$ cat src/rtl/snake_pkg.sv
// Shared types and constants for the snake direction front end.
package snake_pkg;

  typedef enum logic [1:0] {
    DIR_UP    = 2'b00,
    DIR_DOWN  = 2'b01,
    DIR_LEFT  = 2'b10,
    DIR_RIGHT = 2'b11
  } dir_t;

  localparam logic [2:0]  DIR_NONE  = 3'b100;
  localparam logic [15:0] LFSR_TAPS = 16'hB400;

  // Opposite directions share the axis bit and differ in the sense bit.
  function automatic logic is_opposite(dir_t a, dir_t b);
    return (a[1] == b[1]) && (a[0] != b[0]);
  endfunction

endpackage

$ cat src/rtl/snake_key_debounce.sv
// One push-button: two-flop synchroniser followed by a stable-count debouncer.
// o_level is the debounced raw level (active-low key, 1 = released).
module snake_key_debounce #(
  parameter int DEB_CYCLES = 16
) (
  input  logic i_clk,
  input  logic i_rst,
  input  logic i_key_n,
  output logic o_level
);

  localparam int              CW       = $clog2(DEB_CYCLES + 1);
  localparam logic [CW-1:0]   CNT_LAST = CW'(DEB_CYCLES - 1);

  logic          sync1_q, sync2_q;
  logic          level_q, level_d;
  logic [CW-1:0] cnt_q, cnt_d;

  // The flip happens on the edge that would make the count reach DEB_CYCLES.
  // NOTE: every combinational output gets a default first so no latch is inferred.
  always_comb begin
    cnt_d   = '0;
    level_d = level_q;
    if (sync2_q != level_q) begin
      if (cnt_q == CNT_LAST) level_d = ~level_q;
      else                   cnt_d   = cnt_q + CW'(1);
    end
  end

  // NOTE: sequential state uses non-blocking assignments only.
  always_ff @(posedge i_clk) begin
    if (!i_rst) begin
      sync1_q <= 1'b1;
      sync2_q <= 1'b1;
      level_q <= 1'b1;
      cnt_q   <= '0;
    end else begin
      sync1_q <= i_key_n;
      sync2_q <= sync1_q;
      level_q <= level_d;
      cnt_q   <= cnt_d;
    end
  end

  assign o_level = level_q;

endmodule

$ cat src/rtl/snake_dir_input.sv
// Board keys -> registered snake direction code, plus a free-running LFSR direction.
// Define DIR_REVERSE_BLOCK_EN to suppress a direction opposite to the last one driven.
module snake_dir_input
  import snake_pkg::*;
#(
  parameter int          DEB_CYCLES = 16,
  parameter logic [15:0] LFSR_SEED  = 16'hACE1,
  parameter logic [1:0]  RESET_DIR  = 2'b11
) (
  input  logic       i_clk,
  input  logic       i_rst,
  input  logic [3:0] i_key,
  output logic [2:0] o_user_direction,
  output logic [1:0] o_random_direction
);

  logic [3:0]  deb_n;
  logic        win_valid;
  dir_t        win_dir;
  dir_t        last_q, last_d;
  logic [2:0]  dir_q, dir_d;
  logic [15:0] lfsr_q, lfsr_d;

  for (genvar k = 0; k < 4; k++) begin : g_key
    snake_key_debounce #(.DEB_CYCLES(DEB_CYCLES)) u_deb (
      .i_clk   (i_clk),
      .i_rst   (i_rst),
      .i_key_n (i_key[k]),
      .o_level (deb_n[k])
    );
  end

  // Lowest-index pressed key wins.
  always_comb begin
    win_valid = 1'b1;
    win_dir   = DIR_UP;
    casez (deb_n)
      4'b???0: win_dir   = DIR_UP;
      4'b??01: win_dir   = DIR_DOWN;
      4'b?011: win_dir   = DIR_LEFT;
      4'b0111: win_dir   = DIR_RIGHT;
      default: win_valid = 1'b0;
    endcase
`ifdef DIR_REVERSE_BLOCK_EN
    if (win_valid && is_opposite(win_dir, last_q)) win_valid = 1'b0;
`endif
    dir_d  = win_valid ? {1'b0, win_dir} : DIR_NONE;
    last_d = win_valid ? win_dir : last_q;
  end

  // Galois right-shift; an all-zero state can never advance, so reload the seed.
  always_comb begin
    if (lfsr_q == '0) lfsr_d = LFSR_SEED;
    else              lfsr_d = (lfsr_q >> 1) ^ ({16{lfsr_q[0]}} & LFSR_TAPS);
  end

  always_ff @(posedge i_clk) begin
    if (!i_rst) begin
      dir_q  <= DIR_NONE;
      last_q <= dir_t'(RESET_DIR);
      lfsr_q <= LFSR_SEED;
    end else begin
      dir_q  <= dir_d;
      last_q <= last_d;
      lfsr_q <= lfsr_d;
    end
  end

  assign o_user_direction   = dir_q;
  assign o_random_direction = lfsr_q[1:0];

endmodule

$ cat config.mk
export PLATFORM = ihp-sg13g2
export DESIGN_NAME = snake_dir_input
export DESIGN_NICKNAME = d
export VERILOG_FILES = /design/src/rtl/snake_pkg.sv /design/src/rtl/snake_key_debounce.sv /design/src/rtl/snake_dir_input.sv
export SDC_FILE = /design/constraint.sdc
export NUM_CORES = 1
export LEC_CHECK = 0
export ABC_AREA = 1
export BUFFER_PORTS_ARGS = -buffer_cell sg13g2_buf_2
export CAP_MARGIN = 5
export CORE_MARGIN = 20
export CORE_UTILIZATION = 53
export DETAILED_ROUTE_END_ITERATION = 6
export PLACE_DENSITY = 0.75
export SYNTH_ARGS = -nofsm -noshare
export SYNTH_HDL_FRONTEND = slang
export SYNTH_SLANG_ARGS = --single-unit
export TNS_END_PERCENT = 20
$ cat constraint.sdc
create_clock -name i_clk -period 0.9 [get_ports i_clk]
set_clock_uncertainty 0.15 [all_clocks]
set_input_delay 0.18 -clock i_clk [delete_from_list [all_inputs] [get_ports i_clk]]
set_output_delay 0.18 -clock i_clk [all_outputs]
set_load 0.05 [all_outputs]
==> results of run 1 <==
## cells by family (layout without fill, tap and decap cells)
logic type             Yosys count  in the layout  synth area share [%]
AND/OR/NAND/NOR                106            106                  24.5
flip-flops                      51             51                  66.3
buffers and inverters           20             67                  3.56
XOR/XNOR                        11             11                  4.24
AO/OA/AOI/OAI                    5              5                  1.20
other                            1             51                 0.193
## worst max-delay path, stage by stage, from the launching register on
cell,delay [ns]
dfrbpq_2,0.20
nor2_2,0.07
nand2_2,0.06
nor2_2,0.07
nand2_2,0.08
buf_2,0.11
nand3b_1,0.05
## registers in the layout (all words and copies together), names as in the netlist
register / cells
g_key.u_deb.o_level: 4
g_key.u_deb.cnt_q: 20
g_key.u_deb.sync1_q: 4
lfsr_q: 16
g_key.u_deb.sync2_q: 4
o_user_direction: 3
## cells in the mapped netlist (all sizes together)
master	instances	area, um^2
xnor2	11	160
dfrbpq	51	2500
inv	15	81.6
nand3b	6	76.2
o21ai	1	9.07
nand2b	12	109
tiehi	1	7.26
nand3	14	127
nand2	28	210
a21oi	4	36.3
buf	5	52.6
and3	4	50.8
nor2	27	214
nor3	6	54.4
nor2b	9	81.6
## cell type report
type                            count  area [um^2]  share of cell area [%]
Clock inverter                      5         27.2                   0.565
Sequential cell                    51         2510                    52.1
Multi-Input combinational cell    122         1210                    25.2
Tie cell                           51          370                    7.68
Timing Repair Buffer               38          486                    10.1
Clock buffer                        9          131                    2.71
Inverter                           15         81.6                    1.69
## power groups by stage
stage / Clock (mW) / Combinational, mW / Sequential (mW)
2_1_floorplan: 0 / 0.0987 / 3.09
3_3_place_gp: 0 / 0.129 / 3.10
3_5_place_dp: 0 / 0.131 / 3.10
4_1_cts: 0.876 / 0.164 / 3.06
5_1_grt: 0.959 / 0.199 / 3.07
6_report: 0.840 / 0.180 / 3.07
## timing repair
item,in CTS,in global routing
setup buffers,1,4
resized for setup,22,22
hold buffers,4,0
setup endpoints to repair,23,36
endpoints found under the hold margin,4,0
pin swaps,0,6
## layer usage
| layer | global-route usage [%] | up-vias |
|---|---|---|
| Metal1 | - | 789 |
| Metal2 | 12.5 | 549 |
| Metal3 | 6.72 | 12 |
| Metal4 | 0 | 0 |
| Metal5 | 0 | - |
## worst max path at each step
| stage | from | to | slack [ns] | depth (start not counted) |
|---|---|---|---|---|
| 2_1_floorplan | lfsr_q[0] | lfsr_q[12] | 0.02 | 6 |
| 3_3_place_gp | i_rst | g_key[1].u_deb.cnt_q[0] | -0.01 | 5 |
| 3_5_place_dp | i_rst | g_key[0].u_deb.cnt_q[1] | -0.03 | 5 |
| 4_1_cts | lfsr_q[1] | o_random_direction[1] | -0.03 | 2 |
| 5_1_grt | lfsr_q[0] | o_random_direction[0] | -0.06 | 2 |
| 6_report | lfsr_q[13] | lfsr_q[6] | -0.01 | 6 |
==> results.ini, run 1 <==
[drt]
wl_metal4_um = 94
antenna_left = 0
dr.max_layer_used = Metal4
post_drt_wl_per_cell_um = 16.8
first_iter_violations = 44
drt-total-wl_um = 4880
metal3_wirelength_um = 1910
drc = 0
via_per_inst = 4.64
metal2_length_um = 2880
vias = 1350
drt_pre_antenna_iters = 4

[sta]
min_period_ns = 0.913
hold_slack_ns = 0.0857
hold_viol_final = 0
drv_slew = 0
tightest_slew_ns = 0.135
rsz0062_at_grt = true
fin_crit_sh_pct = 101
fmax_ghz = 1.10
finalSetupViolCount = 4
fin_ws_ns = -0.0128
relSlewSlack_pct = 94.6
drv_fanout = 0
tns_ns = -0.0467

[finish]
final_cell_mix = tiehi (51), dfrbpq_1 (44), inv_1 (20)
drive_gt1_share_pct = 20.6
final_area_um2 = 4820
syn_to_final_growth_pct = 27.9
instances_no_fill = 291
fin_nets = 294
layout_commonest_cell = tiehi
final_util_pct = 72.3
nFillCells = 298
num_antenna_cells = 0

[yosys]
yosys_warnings = 1
syn_avg_cell_area_um2 = 19.4
yosysSeqAreaShare_pct = 66.3
netlist_area_um2 = 3770
ys_types = 18
synthCells = 194
ys_seq_elements = 51

[power_and_ir_drop]
clkPwrFrac_pct = 20.5
p_int_mw = 3.52
max-vdd-ir-drop_mv = 13.9
pwr-share-seq_pct = 75.1
leakagePower_nw = 144
switching_share_pct = 13.8
power.density_nw_per_um2 = 848
switchingPower_mw = 0.566
p_comb_share_pct = 4.4
p_total_mw = 4.09

[die]
core_um2 = 6670
die_w_um = 124
taps = 0
die_y_um = 124
io_pins = 11
dieArea_um2 = 15500
std_cell_rows = 21
initial_core_util_pct = 56.5

[global_routing]
grt_pass1_vias = 1436
antenna_found_initial = 0
grt_overflow = 0
track_usage_pct = 4.62
grt_pass1_wl_um = 7910
grt_start_max_net_pins = 9

[clock_network]
cts_tree = built
cts_made_buffers = 9
cts.sinks = 51
max-clock-path-buffers = 2
worstSkewPairLatency_ns = 0.22
cts.clk_slew.worst_paths_ns = 0.05
cts-root-buf = buf_4
htreeDepth = 3

[worst_setup_path]
crit_path_start_kind = flop
r2r_slack_ns = -0.01
crit_type = flop to flop
r2r_cells = 6
crit_fanout = 4
timing.rr.end = lfsr_q[6]
crit_arrival_ns = 0.87
cp_data_required_time_ns = 0.86
endpoint_kind = flop
worstReg2RegStart = lfsr_q[13]

[placement]
place_congestion = 0.484
dp.cells = 268
place_area_um2 = 4330
port-buffer-count = 10
dp_hpwl_um = 3560
pre_cts_ws_ns = -0.0274

[run_status]
status = complete, but fails checks
violations = negative setup slack

[flow_run]
maxCapViolCount = 0

[min_path]
hp-class = input port to flop
worstHoldStart = i_rst
min_path_cells = 3
min_to = o_user_direction[1]

No activity file was read; power rests on OpenSTA's default activity.
==> run 2: changes to the inputs <==
--- a/config.mk
+++ b/config.mk
@@ -8,6 +8,7 @@
 export ABC_AREA = 1
 export BUFFER_PORTS_ARGS = -buffer_cell sg13g2_buf_2
 export CAP_MARGIN = 5
+export CORE_ASPECT_RATIO = 1.5
 export CORE_MARGIN = 20
 export CORE_UTILIZATION = 53
 export DETAILED_ROUTE_END_ITERATION = 6
==> results.ini, run 2 (synthesis gave the netlist of run 1 again) <==
[clock_network]
cts_made_buffers = 9  ; unchanged
cts-root-buf = buf_4  ; unchanged
cts.clk_slew.worst_paths_ns = 0.05  ; about the same
htreeDepth = 3  ; unchanged
cts.sinks = 51  ; unchanged
cts_tree = built  ; unchanged
max-clock-path-buffers = 2  ; unchanged
worstSkewPairLatency_ns = 0.23  ; was 0.22 ns

[finish]
final_area_um2 = 4910  ; was 4820 um^2
nFillCells = 299  ; was 298
largestRegisters = g_key.u_deb.cnt_q x20, lfsr_q x16  ; unchanged
drive_gt1_share_pct = 20.5  ; was 20.6%
layout_commonest_cell = tiehi  ; unchanged
final_util_pct = 72.8  ; was 72.3%
num_antenna_cells = 0  ; unchanged
syn_to_final_growth_pct = 30.4  ; was 27.9%
final_cell_mix = tiehi (51), dfrbpq_1 (40), buf_1 (30)  ; was tiehi (51), dfrbpq_1 (44), inv_1 (20)
largest_register_ffs = 20  ; unchanged
fin_nets = 305  ; was 294
largest-register = g_key.u_deb.cnt_q  ; unchanged

[worst_setup_path]
r2r_cells = 6  ; unchanged
slowest_stage = dfrbpq_2  ; unchanged
crit_type = flop to primary output  ; was flop to flop
endpoint_kind = primary output  ; was flop
crit_arrival_ns = 0.59  ; was 0.87 ns
crit_fanout = 2  ; was 4
cp_data_required_time_ns = 0.57  ; was 0.86 ns
crit_path_start_kind = flop  ; unchanged
crit_path_cell_trace = buf_8 -> buf_16  ; was nor2_2 -> nand2_2 -> nor2_2 -> nand2_2 -> buf_2 -> nand3b_1
slowest_delay_ns = 0.20  ; about the same

[run_status]
violations = negative setup slack  ; unchanged
status = complete, but fails checks  ; unchanged

[sta]
drv_fanout = 0  ; unchanged
hold_slack_ns = 0.121  ; was 0.0857 ns
min_period_ns = 0.917  ; was 0.913 ns
tightest_slew_ns = 0.157  ; was 0.135 ns
drv_slew = 0  ; unchanged
fin_ws_ns = -0.0166  ; was -0.0128 ns
fmax_ghz = 1.09  ; was 1.10 GHz
rsz0062_at_grt = true  ; unchanged
hold_viol_final = 0  ; unchanged
fin_crit_sh_pct = 102  ; was 101%
finalSetupViolCount = 8  ; was 4
relSlewSlack_pct = 93.7  ; was 94.6%

[drt]
vias = 1365  ; was 1350
drc = 0  ; unchanged
post_drt_wl_per_cell_um = 15.7  ; was 16.8 um
drt_pre_antenna_iters = 4  ; unchanged
antenna_left = 0  ; unchanged
drt-total-wl_um = 4750  ; was 4880 um
first_iter_violations = 70  ; was 44
via_per_inst = 4.52  ; was 4.64

[placement]
place_congestion = 0.516  ; was 0.484
port-buffer-count = 10  ; unchanged
place_area_um2 = 4370  ; was 4330 um^2
dp_hpwl_um = 3420  ; was 3560 um

[global_routing]
grt_start_max_net_pins = 9  ; unchanged
grt_overflow = 0  ; unchanged
grt_pass1_wl_um = 7620  ; was 7910 um
antenna_found_initial = 0  ; unchanged
track_usage_pct = 4.51  ; was 4.62%
grt_pass1_vias = 1373  ; was 1436

[power_and_ir_drop]
max-vdd-ir-drop_mv = 6.13  ; was 13.9 mV
leakagePower_nw = 143  ; was 144 nW
power.density_nw_per_um2 = 835  ; was 848 nW/um^2

[flow_run]
maxCapViolCount = 0  ; unchanged

[die]
io_pins = 11  ; unchanged
std_cell_rows = 26  ; was 21
die_y_um = 143  ; was 124 um
die_w_um = 109  ; was 124 um
dieArea_um2 = 15600  ; was 15500 um^2
taps = 0  ; unchanged
initial_core_util_pct = 55.9  ; was 56.5%
core_um2 = 6750  ; was 6670 um^2

[min_path]
min_path_cells = 1  ; was 3
hp-class = flop to flop  ; was input port to flop

run 2: cell types whose count changed in the layout (fill, tap and decap cells not counted):
cell and delta:
buf_8 +1, buf_1 +14, nor2_1 -1, nand2_2 +1, buf_4 -1, nand2_1 -1, buf_2 -3, nor2_2 +1
dfrbpq_1 -4, nor2b_2 -1, nor2b_1 +1, dfrbpq_2 +4
run 2: metrics by stage:
stage | total power, mW | setup TNS, ns | setup WS (ns) | std cells
floorplan | 3.19 | 0 | 0.0199 | 244
global placement | 3.22 | -0.443 | -0.0582 | 275
CTS | 4.10 | -0.0562 | -0.0294 | 294
finish | 4.10 | -0.0602 | -0.0166 | 302
global route | 4.22 | -1.11 | -0.0656 | 302
detailed placement | 3.22 | -0.628 | -0.0627 | 275
run 2: power by group:
part	internal [mW]	switching, mW
logic	0.0909	0.0858
clock network	0.385	0.464
registers	3.05	0.0268
run 2: worst max-delay path: cells and delay by family, from the launching register on:
family / cells / cell delay (ns)
flops: 1 / 0.20
buf+inv: 2 / 0.16
run 2: path summary, 6_finish.rpt:
path	startpoint	endpoint	slack [ns]
worst max-delay path	lfsr_q[0]	o_random_direction[0]	-0.02
worst min-delay path	g_key[3].u_deb.sync1_q	g_key[3].u_deb.sync2_q	0.12
worst max register to register	lfsr_q[9]	lfsr_q[0]	-0.01
worst min register to register	g_key[3].u_deb.sync1_q	g_key[3].u_deb.sync2_q	0.12
run 2: what timing repair did:
item / in CTS / in global routing
resized for setup: 18 / 30
setup endpoints to repair: 9 / 33
hold buffers: 4 / 0
setup buffers: 1 / 8
pin swaps: 0 / 14
endpoints found under the hold margin: 4 / 0
run 2: routing by layer:
metal,GRT usage [%],vias to the layer above,wire [um]
Metal1,-,817,-
Metal3,5.57,14,1690
Metal2,13.8,534,2950
Metal4,0,0,101
Metal5,0,-,0
run 2: layout make-up:
class                   count  area [um^2]  area share [%]
flip-flops and latches     51         2520            51.3
multi-input cells         122         1220            24.7
repair buffers             49          570            11.6
tie cells                  51          370            7.53
clock buffers               9          131            2.66
inverters                  15         81.6            1.66
clock inverters             5         27.2           0.554
==> run 3: changes to the inputs <==
--- a/config.mk
+++ b/config.mk
@@ -5,15 +5,16 @@
 export SDC_FILE = /design/constraint.sdc
 export NUM_CORES = 1
 export LEC_CHECK = 0
-export ABC_AREA = 1
 export BUFFER_PORTS_ARGS = -buffer_cell sg13g2_buf_2
 export CAP_MARGIN = 5
 export CORE_ASPECT_RATIO = 1.5
 export CORE_MARGIN = 20
-export CORE_UTILIZATION = 53
+export CORE_UTILIZATION = 52
 export DETAILED_ROUTE_END_ITERATION = 6
-export PLACE_DENSITY = 0.75
+export MAX_ROUTING_LAYER = Metal4
+export PLACE_DENSITY = 0.74
 export SYNTH_ARGS = -nofsm -noshare
 export SYNTH_HDL_FRONTEND = slang
+export SYNTH_HIERARCHICAL = 1
 export SYNTH_SLANG_ARGS = --single-unit
 export TNS_END_PERCENT = 20
==> results.ini, run 3 <==
[yosys]
yosysSeqAreaShare_pct = 67.9  ; was 66.3%
synth_top_area_share_pct = 67.9  ; was 66.3%
ys_types = 18  ; unchanged
synth_area_leaders = dfrbpq_1 (68%), xor2_1 (5.1%), nand2b_1 (4.2%)  ; was dfrbpq_1 (66%), nand2_1 (5.0%), nor2_1 (4.2%)
netlist.top_cell.by_area = dfrbpq_1  ; unchanged
syn_avg_cell_area_um2 = 21.9  ; was 19.4 um^2
synth_most_common_cell = dfrbpq_1  ; unchanged
netlist_area_um2 = 3680  ; was 3770 um^2
ys.flop_type = dfrbpq_1  ; unchanged
synth_common_cells = dfrbpq_1 (51), nand2b_1 (17), nor2_1 (16)  ; was dfrbpq_1 (51), nand2_1 (26), nor2_1 (22)
ys_seq_elements = 51  ; unchanged
synthCells = 168  ; was 194
yosys_warnings = 7  ; was 1

[global_routing]
antenna_found_initial = 0  ; unchanged
grt_start_max_net_pins = 9  ; unchanged
grt_pass1_wl_um = 8770  ; was 7620 um
grt_overflow = 0  ; unchanged
track_usage_pct = 7.35  ; was 4.51%
grt_pass1_vias = 1419  ; was 1373

[sta]
fmax_ghz = 0.992  ; was 1.09 GHz
drv_fanout = 0  ; unchanged
fin_crit_sh_pct = 112  ; was 102%
hold_viol_final = 0  ; unchanged
min_period_ns = 1.01  ; was 0.917 ns
fin_ws_ns = -0.108  ; was -0.0166 ns
rsz0062_at_grt = true  ; unchanged
relSlewSlack_pct = 91.7  ; was 93.7%
finalSetupViolCount = 11  ; was 8
tightest_slew_ns = 0.208  ; was 0.157 ns
drv_slew = 0  ; unchanged
tns_ns = -0.746  ; was -0.0602 ns

[run_status]
status = complete, but fails checks  ; unchanged
violations = negative setup slack  ; unchanged

[drt]
drc = 0  ; unchanged
vias = 1369  ; was 1365
first_iter_violations = 74  ; was 70
drt_pre_antenna_iters = 4  ; unchanged
antenna_left = 0  ; unchanged
post_drt_wl_per_cell_um = 19.8  ; was 15.7 um
drt-total-wl_um = 5360  ; was 4750 um
via_per_inst = 5.05  ; was 4.52

[die]
dieArea_um2 = 15500  ; was 15600 um^2
core_um2 = 6700  ; was 6750 um^2
taps = 0  ; unchanged
io_pins = 11  ; unchanged
std_cell_rows = 26  ; unchanged
die_w_um = 109  ; about the same
initial_core_util_pct = 54.9  ; was 55.9%
die_y_um = 143  ; about the same

[finish]
num_antenna_cells = 0  ; unchanged
largestRegisters = g_key.u_deb/cnt_q x20, lfsr_q x16  ; was g_key.u_deb.cnt_q x20, lfsr_q x16
largest-register = g_key.u_deb/cnt_q  ; was g_key.u_deb.cnt_q
drive_gt1_share_pct = 17.3  ; was 20.5%
fin_nets = 274  ; was 305
layout_commonest_cell = tiehi  ; unchanged
final_cell_mix = tiehi (51), dfrbpq_1 (42), buf_1 (24)  ; was tiehi (51), dfrbpq_1 (40), buf_1 (30)
syn_to_final_growth_pct = 29.6  ; was 30.4%
largest_register_ffs = 20  ; unchanged

[worst_setup_path]
cp_data_required_time_ns = 0.86  ; was 0.57 ns
crit_arrival_ns = 0.96  ; was 0.59 ns
slowest_stage = dfrbpq_2  ; unchanged
r2r_cells = 4  ; was 6
crit_fanout = 7  ; was 2
endpoint_kind = flop  ; was primary output
crit_path_start_kind = flop  ; unchanged
crit_type = flop to flop  ; was flop to primary output
slowest_delay_ns = 0.20  ; about the same
crit_path_cell_trace = nor4_2 -> nand4_1 -> buf_4 -> nand3b_1  ; was buf_8 -> buf_16

[power_and_ir_drop]
p_int_mw = 3.53  ; was 3.52 mW
leakagePower_nw = 152  ; was 143 nW
p_comb_share_pct = 4.6  ; was 4.3%
p_total_mw = 4.11  ; was 4.10 mW
clkPwrFrac_pct = 20.7  ; about the same
pwr-share-seq_pct = 74.7  ; was 75.0%
switchingPower_mw = 0.585  ; was 0.577 mW
switching_share_pct = 14.2  ; was 14.1%
power.density_nw_per_um2 = 863  ; was 835 nW/um^2
max-vdd-ir-drop_mv = 6.98  ; was 6.13 mV

[placement]
dp_hpwl_um = 4000  ; was 3420 um
place_congestion = 0.607  ; was 0.516
port-buffer-count = 10  ; unchanged

[clock_network]
cts.clk_slew.worst_paths_ns = 0.05  ; about the same
htreeDepth = 3  ; unchanged
max-clock-path-buffers = 2  ; unchanged
cts_tree = built  ; unchanged
cts_setup_buffers = 0  ; was 1
cts.sinks = 51  ; unchanged
cts-root-buf = buf_4  ; unchanged
cts_made_buffers = 9  ; unchanged
worstSkewPairLatency_ns = 0.23  ; about the same

[flow_run]
maxCapViolCount = 0  ; unchanged

[min_path]
hp-class = input port to flop  ; was flop to flop
min_path_cells = 3  ; was 1

[run 3: worst paths after layout]
path	endpoint	startpoint	slack, ns
worst max register to register	lfsr_q[5]	lfsr_q[12]	-0.11
worst min register to register	g_key[3].u_deb/sync2_q	g_key[3].u_deb/sync1_q	0.12
worst min-delay path	o_user_direction[2]	i_rst	0.07
worst max-delay path	lfsr_q[5]	lfsr_q[12]	-0.11
[run 3: critical path, delay by kind of cell (launching register included)]
kind	cells	cell delay (ns)
buffers and inverters	1	0.14
DFF	1	0.20
and+or+nand+nor	3	0.40
[run 3: power by group through the flow]
stage	combinational, mW	clock [mW]	sequential [mW]
after floorplan	0.0868	0	3.09
final	0.190	0.851	3.07
after global placement	0.144	0	3.09
after global routing	0.210	0.947	3.07
after CTS	0.180	0.877	3.07
after detailed placement	0.151	0	3.10
[run 3: cell families (layout without fill, tap and decap cells)]
logic type	count (synthesis)	after routing	share of synthesized area, %
flops	51	51	67.9
xor+xnor	19	19	7.50
buf+inv	5	62	1.28
compound gates	10	10	2.47
simple gates	78	78	19.8
other cells	5	51	0.987
[run 3: what timing repair did]
action,in CTS,in global routing
endpoints found under the setup margin,15,26
pin swaps,6,5
hold buffers,4,0
gates resized for setup,19,12
hold endpoints to repair,4,0
[run 3: stage by stage]
stage	setup slack (ns)	instances	cell area (um^2)	utilization, %	hold slack, ns
after floorplan	0.0160	214	4010	-	0.102
after global placement	-0.0689	253	4350	64.9	0.110
after detailed placement	-0.0931	253	4350	64.9	0.107
after CTS	-0.0547	271	4700	70.1	0.0668
after global routing	-0.148	271	4770	71.2	0.0715
final	-0.108	271	4770	71.2	0.0682
[run 3: cell type report]
cell class / count / area, um^2
sequential: 51 / 2510
fill: 293 / 1930
tie: 51 / 370
multi-input combinational: 107 / 1140
clock buffer: 9 / 131
clock inverter: 5 / 27.2
timing repair buffer: 48 / 582
[run 3: routing by layer]
metal | routed length [um] | part of all wire [%] | GRT usage, %
Metal2 | 3500 | 65 | 16.2
Metal3 | 1790 | 33 | 6.25
Metal4 | 71 | 1.3 | 0
Metal5 | 0 | 0 | -
